### src/rtl/dmem_arbiter.sv
// ---------------------------------------------------------------------------
// dmem_arbiter
// Two-port round-robin arbiter and sequencer in front of a word-addressed data
// memory (combinational read, synchronous write). One transaction is in flight
// at a time and walks IDLE -> ACCESS -> RESP -> IDLE, so each transaction takes
// at least three cycles. Accesses whose byte address is not word aligned are
// rejected with an error response and never reach the memory.
//
// Ports
//   clk, rst                      clock (rising edge), synchronous active-high reset
//   a_req_* / b_req_*             request handshake: valid, ready, we, addr, wdata
//   a_rsp_* / b_rsp_*             response handshake: valid, ready, rdata, err
//   mem_readEn, mem_writeEn       memory enables, asserted only in ACCESS
//   mem_address, mem_datain       memory address / write data, 0 outside ACCESS
//   mem_dataout                   memory read data (combinational)
//   busy                          high whenever a transaction is in flight
//   owner                         current or most recent owner (0 = A, 1 = B)
// ---------------------------------------------------------------------------
module dmem_arbiter #(
  parameter int   N             = 32,
  parameter logic RR_RESET_LAST = 1'b1
) (
  input  logic         clk,
  input  logic         rst,

  input  logic         a_req_valid,
  output logic         a_req_ready,
  input  logic         a_req_we,
  input  logic [N-1:0] a_req_addr,
  input  logic [N-1:0] a_req_wdata,
  output logic         a_rsp_valid,
  input  logic         a_rsp_ready,
  output logic [N-1:0] a_rsp_rdata,
  output logic         a_rsp_err,

  input  logic         b_req_valid,
  output logic         b_req_ready,
  input  logic         b_req_we,
  input  logic [N-1:0] b_req_addr,
  input  logic [N-1:0] b_req_wdata,
  output logic         b_rsp_valid,
  input  logic         b_rsp_ready,
  output logic [N-1:0] b_rsp_rdata,
  output logic         b_rsp_err,

  output logic         mem_readEn,
  output logic         mem_writeEn,
  output logic [N-1:0] mem_address,
  output logic [N-1:0] mem_datain,
  input  logic [N-1:0] mem_dataout,

  output logic         busy,
  output logic         owner
);

  typedef enum logic [1:0] {
    ST_IDLE   = 2'd0,
    ST_ACCESS = 2'd1,
    ST_RESP   = 2'd2
  } state_t;

  state_t         state_r;
  state_t         state_nxt_s;
  logic           own_r;
  logic           we_r;
  logic [N-1:0]   addr_r;
  logic [N-1:0]   wdata_r;
  logic [N-1:0]   rdata_r;
  logic           err_r;
  logic           last_r;

  logic           grant_valid_s;
  logic           grant_s;
  logic           aligned_s;

  // The memory ignores address[1:0], so any nonzero low bits mean misaligned.
  function automatic logic is_aligned(input logic [N-1:0] addr);
    return (addr[1:0] == 2'b00);
  endfunction

  // Round-robin choice: a lone requester wins, on a tie the port not served last wins.
  always_comb begin
    grant_valid_s = a_req_valid | b_req_valid;
    if (a_req_valid && b_req_valid) begin
      grant_s = ~last_r;
    end else begin
      grant_s = b_req_valid;
    end
    aligned_s = is_aligned(addr_r);
  end

  // Next-state and handshake/memory outputs; everything stays 0 while rst is high.
  always_comb begin
    state_nxt_s = state_r;
    a_req_ready = 1'b0;
    b_req_ready = 1'b0;
    a_rsp_valid = 1'b0;
    b_rsp_valid = 1'b0;
    a_rsp_rdata = {N{1'b0}};
    b_rsp_rdata = {N{1'b0}};
    a_rsp_err   = 1'b0;
    b_rsp_err   = 1'b0;
    mem_readEn  = 1'b0;
    mem_writeEn = 1'b0;
    mem_address = {N{1'b0}};
    mem_datain  = {N{1'b0}};
    busy        = 1'b0;

    if (!rst) begin
      busy = (state_r != ST_IDLE);
      case (state_r)
        ST_IDLE: begin
          if (grant_valid_s) begin
            state_nxt_s = ST_ACCESS;
            if (grant_s) begin
              b_req_ready = 1'b1;
            end else begin
              a_req_ready = 1'b1;
            end
          end else begin
            state_nxt_s = ST_IDLE;
          end
        end
        ST_ACCESS: begin
          state_nxt_s = ST_RESP;
          if (aligned_s) begin
            mem_address = addr_r;
            mem_datain  = wdata_r;
            mem_writeEn = we_r;
            mem_readEn  = ~we_r;
          end else begin
            mem_address = {N{1'b0}};
          end
        end
        ST_RESP: begin
          // Return to IDLE only once the owner takes the response; no grant this cycle.
          if (own_r) begin
            b_rsp_valid = 1'b1;
            b_rsp_rdata = rdata_r;
            b_rsp_err   = err_r;
            if (b_rsp_ready) begin
              state_nxt_s = ST_IDLE;
            end else begin
              state_nxt_s = ST_RESP;
            end
          end else begin
            a_rsp_valid = 1'b1;
            a_rsp_rdata = rdata_r;
            a_rsp_err   = err_r;
            if (a_rsp_ready) begin
              state_nxt_s = ST_IDLE;
            end else begin
              state_nxt_s = ST_RESP;
            end
          end
        end
        default: begin
          state_nxt_s = ST_IDLE;
        end
      endcase
    end else begin
      state_nxt_s = ST_IDLE;
    end
  end

  // State register plus request latch on grant and response capture in ACCESS.
  always_ff @(posedge clk) begin
    if (rst) begin
      state_r <= ST_IDLE;
      last_r  <= RR_RESET_LAST;
      own_r   <= RR_RESET_LAST;
      we_r    <= 1'b0;
      addr_r  <= {N{1'b0}};
      wdata_r <= {N{1'b0}};
      rdata_r <= {N{1'b0}};
      err_r   <= 1'b0;
    end else begin
      state_r <= state_nxt_s;
      case (state_r)
        ST_IDLE: begin
          if (grant_valid_s) begin
            own_r   <= grant_s;
            last_r  <= grant_s;
            we_r    <= grant_s ? b_req_we    : a_req_we;
            addr_r  <= grant_s ? b_req_addr  : a_req_addr;
            wdata_r <= grant_s ? b_req_wdata : a_req_wdata;
          end
        end
        ST_ACCESS: begin
          if (aligned_s) begin
            err_r   <= 1'b0;
            // Writes return zero data; reads capture the combinational memory output.
            rdata_r <= we_r ? {N{1'b0}} : mem_dataout;
          end else begin
            err_r   <= 1'b1;
            rdata_r <= {N{1'b0}};
          end
        end
        default: begin
          err_r <= err_r;
        end
      endcase
    end
  end

  assign owner = own_r;

endmodule

### config.mk
export PLATFORM = ihp-sg13g2
export DESIGN_NAME = dmem_arbiter
export DESIGN_NICKNAME = d
export VERILOG_FILES = /design/src/rtl/dmem_arbiter.sv
export SDC_FILE = /design/constraint.sdc
export NUM_CORES = 1
export LEC_CHECK = 0
export BUFFER_PORTS_ARGS = -buffer_cell sg13g2_buf_1
export CORE_ASPECT_RATIO = 0.8
export CORE_MARGIN = 24
export CORE_UTILIZATION = 48
export CTS_BUF_LIST = sg13g2_buf_16
export CTS_CLUSTER_SIZE = 7
export DETAILED_ROUTE_END_ITERATION = 8
export PLACE_DENSITY_LB_ADDON = 0.05
export SLEW_MARGIN = 40
export SYNTH_ARGS = -nofsm -noshare
export SYNTH_HDL_FRONTEND = slang
export SYNTH_SLANG_ARGS = --single-unit
### constraint.sdc
create_clock -name clk -period 1.3 [get_ports clk]
set_input_delay 0.065 -clock clk [delete_from_list [all_inputs] [get_ports clk]]
set_output_delay 0.065 -clock clk [all_outputs]
set_load 0.02 [all_outputs]
Word-level counts from Yosys, hierarchy flattened. Index checks and enable logic that the tools add are counted.

Bits in registers: 101. Output and inout port bits: 138. Word-level logic and storage cells: 68.

Equality and inequality tests: 2. Mux-type cells: 51. Bitwise operators: 3. Reduce and logical (&&, ||, !) cells: 5.

Operator list (number): two-way mux 32 bit (16); two-way mux 1 bit (31); two-way mux 2 bit (3); one-hot mux 2 bit (3 select lines) (1); logical NOT 2 bit (2); == test 2 x 1 -> 1 bit (second input constant) (1); == test 2 bit (second input constant) (1); inverter 1 bit (2); AND reduction 2 bit (1); nonzero test 2 bit (1); logical AND 1 bit (1); bitwise OR 1 bit (1).

Logic depth before layout (Yosys ltp). Gate-level depths: netlist of run 1.

Word-level depth: 6. Gate-level depth with buffers: 7. Gate-level depth less buffers: 4.

Least setup slack after synthesis of run 1. No wires, ideal clock.

Path type: reg2reg. Start: register state_r[1]. End: register rdata_r[22]. Setup time: 0.117 ns. Data arrival time: 0.948 ns. Setup slack: 0.236 ns. Cell stages (with the launch flop): 7. Buffers on the path: 2. Period minus slack after synthesis: 1.064 ns. Cell sequence: dfrbpq_1 > nand2b_1 > or3_1 > buf_4 > nor3_2 > buf_8 > a21o_1.

Longest elaborated chain between the ends: 1.

Ends and longest elaborated chain: start: declaration (line 62) `state_t state_r;`; start signal: assignment (line 178) `state_r <= state_nxt_s;`; == test 2 x 1 -> 1 bit (line 179) `case (state_r)`; end signal: assignment (line 175) `rdata_r <= {N{1'b0}};`; end signal: assignment (line 193) `rdata_r <= we_r ? {N{1'b0}} : mem_dataout;`; end signal: assignment (line 196) `rdata_r <= {N{1'b0}};`; end: declaration (line 68) `logic [N-1:0] rdata_r;`.

Every way passes these cells. A chain may end at the register's enable or synchronous reset.

Final worst setup path of run 1.
Start: register state_r[1]. End: output mem_datain[11].

Longest elaborated chain between the ends: 3.

Ends and longest elaborated chain: == test 2 x 1 -> 1 bit (line 111) `case (state_r)`; two-way mux 32 bit (line 111); two-way mux 32 bit (line 109) `if (!rst) begin`; end: declaration (line 49) `output logic [N-1:0] mem_datain,`.

Every way passes these cells.

==> impl_metrics.ini, run 1 <==
[cells_and_area]
fill_cells = 821
layout.nets = 1308
drive_above_1_share_pct = 13.7
finalInstanceArea_um2 = 15200
antenna_cells = 0
utilization_pct = 79.2
layoutNonFillerInstCount = 1149
area_growth_pct = 56.6

[global_routing]
grt_pass1_wl_um = 43300
grt_max_degree = 17
grt_pass1_vias = 5873
grt_usage_pct = 10.7
grt_overflow_total = 0
antenna_found_initial = 0

[drt]
drcViolationCount = 0
drt-initial-drc-count = 280
via_per_inst = 5.12
drt-total-wl_um = 31200
post_drt_wl_per_cell_um = 27.1
ant_nets = 0
metal2Wirelength_um = 16800
dr_wl_metal3_um = 13300
vias = 5882
dr.pass1.iters = 4
wl_metal4_um = 1070

[critical_path]
r2r_cells = 9
reg2reg_from = state_r[1]
r2r_slack_ps = 30
cp.arrival_ps = 1250
worstSetupPathType = flip-flop to output pin
rr_endpoint = rdata_r[20]
startpoint_type = flip-flop
cp-end-kind = output pin
worstPathMaxFanout = 8
worstPathRequired_ps = 1240

[synthesis]
synthCells = 621
ys_ff_latch = 101
yosysUniqueCellTypes = 26
syn_area_per_cell_um2 = 15.6
yosys_most_used_dff = dfrbpq_1
yosysSeqAreaShare_pct = 51.1
syn_area_um2 = 9690
yosys_warnings = 1

[die]
row_count = 32
die_w_um = 207
die_h_um = 175
core_um2 = 19200
dieArea_um2 = 36200
ios = 306
num_tap_cells = 0
initial_core_util_pct = 50.6

[cts]
htree_levels = 4
clockBufferDepth = 2
clock_sinks = 101
cts_tree = built
cts.clk_slew.worst_paths_ps = 30
ctsRootBufferMaster = buf_16
cts_buffers = 17
clk_latency_ps = 230

[power]
sw_frac_of_total_pct = 17.8
peakVddDrop_uv = 18200
p_leak_nw = 367
combPwrFrac_pct = 12.4
power_density_nw_per_um2 = 562
clock_power_share_pct = 33.1
p_total_mw = 8.54
intPower_mw = 7.02
seqPwrFrac_pct = 54.4
p_sw_mw = 1.52

[sta]
fin_crit_ps = 1310
fin_ws_ps = -14.5
skew_ps = 25.3
timing.final.crit_share_pct = 101
timing.hold.ws_ps = 16.6
fanout_violations = 1
fmax_mhz = 761
relSlewSlack_pct = 89.7
rsz0062_at_grt = true
setup_viol = 3
hold_viol_final = 0
max_slew.worst_pin.slew_ps = 258
drv_slew = 0

[run_status]
status = finished with violations
violations = max-fanout violations, negative setup slack

[worst_hold_path]
min_to = wdata_r[14]
min-delay-start = b_req_wdata[14]
hold_depth = 3
hp-class = input port to flip-flop

[placement]
dp.cells = 1058
routabilityCongestion = 0.631
place_hpwl_um = 24800
io_buffers = 303
placed_area_um2 = 12900

[flow_run]
maxCapViolCount = 0
stage by stage:
stage / setup WS, ps / setup TNS (ps)
floorplan: 236 / 0
global placement: 119 / 0
detailed placement: 31.0 / 0
CTS: -19.3 / -138
global route: -73.5 / -1030
finish: -14.5 / -20.4
cells in the final DEF, fill, tap and decap left out, types with 14 or more instances in the layout:
master / instances
a21o_1: 32
a21oi_1: 20
a22oi_1: 65
and2_1: 116
buf_1: 291
buf_16: 17
buf_2: 85
buf_8: 26
dfrbpq_1: 98
dlygate4sd3_1: 47
inv_1: 14
nand2_1: 111
nor2b_1: 76
tiehi: 101
critical path: stages, from the launching register on:
cell and delay [ps]:
dfrbpq_2 200, nand2b_2 120, or3_1 190, nor2_2 120, buf_2 120, buf_8 80, and2_1 100, buf_2 110
flip-flops by register name (all words and copies together), names as in the netlist:
signal   count
wdata_r     32
err_r        1
addr_r      32
we_r         1
state_r      2
last_r       1
rdata_r     32
power groups by stage:
stage / Combinational, mW / Sequential [mW] / Clock, mW
2_1_floorplan: 0.539 / 4.64 / 0
3_3_place_gp: 0.819 / 4.67 / 0
3_5_place_dp: 0.847 / 4.68 / 0
4_1_cts: 0.904 / 4.64 / 2.87
5_1_grt: 1.16 / 4.66 / 2.99
6_report: 1.06 / 4.65 / 2.83
final cells by class:
class | count | area, µm² | share of cell area [%]
clock buffers | 17 | 771 | 5.08
clock inverters | 11 | 59.9 | 0.394
inverters | 3 | 16.3 | 0.108
multi-input cells | 461 | 4310 | 28.4
flip-flops and latches | 101 | 4950 | 32.6
tie cells | 103 | 748 | 4.92
repair buffers | 453 | 4320 | 28.5
kinds of logic after synthesis:
logic type | Yosys count | synth area share [%]
mux | 1 | 0.187
simple gates | 339 | 29.8
flops | 101 | 51.1
other cells | 2 | 0.150
buf+inv | 57 | 5.11
compound gates | 121 | 13.7
routing by layer:
| metal | vias to the layer above | global-route usage (%) | part of all wire (%) |
|---|---|---|---|
| Metal2 | 2677 | 26.9 | 54 |
| Metal1 | 3069 | - | - |
| Metal4 | 0 | 0.169 | 3.4 |
| Metal5 | - | 0 | 0 |
| Metal3 | 136 | 16.9 | 43 |
worst max-delay path by stage:
| stage | cells past startpoint | endpoint | startpoint |
|---|---|---|---|
| after floorplan | 6 | rdata_r[22] | state_r[1] |
| after global placement | 6 | mem_address[20] | state_r[1] |
| after detailed placement | 6 | mem_datain[20] | state_r[1] |
| after CTS | 7 | mem_datain[21] | state_r[1] |
| after global routing | 7 | mem_datain[11] | state_r[1] |
| final | 7 | mem_datain[11] | state_r[1] |
synth_stat cells (2+ instances only):
| library cell | n | area [µm²] |
|---|---|---|
| a21o_1 | 32 | 406 |
| a21oi_1 | 20 | 181 |
| a22oi_1 | 65 | 705 |
| and2_1 | 120 | 1090 |
| buf_1 | 33 | 240 |
| buf_2 | 17 | 154 |
| buf_8 | 3 | 70.8 |
| dfrbpq_1 | 101 | 4950 |
| inv_1 | 3 | 16.3 |
| nand2_1 | 111 | 806 |
| nand2b_1 | 2 | 18.1 |
| nand3_1 | 2 | 18.1 |
| nor2_1 | 6 | 43.5 |
| nor2b_1 | 89 | 807 |
| nor3_1 | 3 | 27.2 |
| o21ai_1 | 4 | 36.3 |
timing repair:
action                                  CTS  global route
gates cloned                              0             0
resized for setup                        53            99
hold endpoints to repair                 16            31
hold buffers                             16            31
setup buffers                             6            10
endpoints found under the setup margin   64           159
pin swaps                                 3             3
No activity file was read; power rests on OpenSTA's default activity.
==> run 2, diff against run 1 <==
--- a/config.mk
+++ b/config.mk
@@ -8,7 +8,7 @@
 export BUFFER_PORTS_ARGS = -buffer_cell sg13g2_buf_1
 export CORE_ASPECT_RATIO = 0.8
 export CORE_MARGIN = 24
-export CORE_UTILIZATION = 48
+export CORE_UTILIZATION = 28
 export CTS_BUF_LIST = sg13g2_buf_16
 export CTS_CLUSTER_SIZE = 7
 export DETAILED_ROUTE_END_ITERATION = 8
==> run 2 against run 1 <==
Net effect:
- worst setup slack got worse by 20 ps
- the flow still finishes with violations (max-fanout violations, negative setup slack)
- clock-buffer cell count unchanged
- die area increased by 52%
- clock skew is 20 ps lower
- critical path type unchanged
- flip-flop and latch count did not move
- largest cell class unchanged
- cell area up 0.57%
==> impl_metrics.ini, run 2 (synthesized netlist as in run 1, its figures left out) <==
[placement]
placed_area_um2 = 13000
place_hpwl_um = 26000
dp_slack_ps = 1.71
routabilityCongestion = 0.589
io_buffers = 303

[critical_path]
max_stage_delay_ps = 200
startpoint_type = flip-flop
cp-end-kind = output pin
cp.arrival_ps = 1270
r2r_slack_ps = 50
cp_slowest_cell = or3_2
worstPathCellList = nand2b_1, buf_1, or3_2, nor2_2, buf_8, buf_16, and2_1, buf_8
rr_endpoint = state_r[1]
reg2reg_from = state_r[1]
worstPathMaxFanout = 8
cp_num_buf_inv = 4
worstPathRequired_ps = 1240
worstSetupPathType = flip-flop to output pin
cpMostUsedCell = buf_8
cp_top_family = simple AND/OR/NAND/NOR gates
r2r_cells = 14

[cts]
cts_tree = built
htree_levels = 4
clock_sinks = 101
clockBufferDepth = 2
cts_buffers = 17
cts.clk_slew.worst_paths_ps = 30
clk_latency_ps = 220
ctsRootBufferMaster = buf_16

[sta]
hold_viol_final = 0
drv_slew = 0
skew_ps = 5.22
relSlewSlack_pct = 85.1
setup_viol = 18
fanout_violations = 1
rsz0062_at_grt = true
fin_ws_ps = -34.2
timing.final.crit_share_pct = 103
fmax_mhz = 750
max_slew.worst_pin.slew_ps = 373
fin_crit_ps = 1330

[worst_hold_path]
min_to = addr_r[29]
hold_depth = 3
min-delay-start = b_req_addr[29]
hp-class = input port to flip-flop

[cells_and_area]
antenna_cells = 0
layout_commonest_cell = buf_1
finalInstanceArea_um2 = 15300
utilization_pct = 45.2
drive_above_1_share_pct = 11.2
fill_cells = 2138
top_regs = addr_r: 32 flops, rdata_r: 32 flops, wdata_r: 32 flops
final_cell_mix = 319 x buf_1, 117 x and2_1, 111 x nand2_1, 101 x tiehi, 98 x dfrbpq_1
area_growth_pct = 57.5
layout.nets = 1315

[die]
die_h_um = 214
core_um2 = 33800
dieArea_um2 = 54900
ios = 306
row_count = 43
die_w_um = 256
num_tap_cells = 0
initial_core_util_pct = 28.7

[drt]
post_drt_wl_per_cell_um = 27.3
drt-initial-drc-count = 151
ant_nets = 0
drt-total-wl_um = 31500
wl_metal4_um = 157
via_per_inst = 4.81
drcViolationCount = 0
vias = 5555
top_layer = Metal4
dr.pass1.iters = 6
metal2Wirelength_um = 17000
dr_wl_metal3_um = 14300

[power]
p_leak_nw = 1240
peakVddDrop_uv = 8110
power_density_nw_per_um2 = 563

[flow_run]
maxCapViolCount = 0

[global_routing]
grt_overflow_total = 0
grt_max_degree = 17
antenna_found_initial = 0
grt_usage_pct = 7.50
grt_pass1_wl_um = 45400
grt_pass1_vias = 6105

[run_status]
status = finished with violations
violations = max-fanout violations, negative setup slack
==> run 2: per-layer routing <==
| layer | global-route usage [%] | up-vias |
|---|---|---|
| Metal5 | 0 | - |
| Metal4 | 0 | 0 |
| Metal3 | 12.5 | 20 |
| Metal2 | 18.1 | 2457 |
| Metal1 | - | 3078 |
==> run 2: worst max path at each step <==
stage | start | to | slack (ps) | cells past startpoint
after CTS | state_r[1] | b_req_ready | -30 | 5
final | state_r[1] | mem_address[10] | -30 | 8
after global routing | state_r[1] | mem_address[10] | -130 | 8
after detailed placement | state_r[1] | mem_address[12] | 2 | 6
after global placement | state_r[1] | mem_address[20] | 7 | 6
after floorplan | state_r[1] | rdata_r[22] | 240 | 6
==> run 2: power breakdown <==
group          switching, mW  internal, mW
combinational          0.507         0.565
clock                  0.966          1.91
sequential            0.0765          4.56
==> run 2: cell type report <==
type / count / area (µm²) / area share (%)
Sequential cell: 101 / 4950 / 32.4
Multi-Input combinational cell: 461 / 4280 / 28.0
Inverter: 3 / 16.3 / 0.107
Tie cell: 103 / 748 / 4.90
Timing Repair Buffer: 460 / 4440 / 29.1
Clock buffer: 17 / 771 / 5.05
Clock inverter: 11 / 59.9 / 0.392
==> run 2: metrics by stage <==
step / total power [mW] / setup TNS, ps / hold slack [ps] / std cells
3_5_place_dp: 5.58 / 0 / 222 / 1068
3_3_place_gp: 5.58 / 0 / 223 / 1068
4_1_cts: 8.64 / -37.6 / 1.48 / 1154
6_report: 8.59 / -202 / 16.7 / 1156
5_1_grt: 8.93 / -4120 / 2.34 / 1156
2_1_floorplan: 5.18 / 0 / 159 / 722
==> run 2: worst register-to-register path, delay by kind of cell, from the launching register on <==
family	cells	stage delay [ps]
flip-flops	1	190
AND/OR/NAND/NOR	2	200
buffers and inverters	11	720
AO/OA/AOI/OAI	1	30
==> run 2: repair_timing <==
action | in CTS | in global routing
endpoints found under the hold margin | 42 | 1
pin swaps | 4 | 5
setup buffers | 16 | 4
cloned | 0 | 0
endpoints found under the setup margin | 84 | 87
resized for setup | 44 | 72
hold buffers | 42 | 1
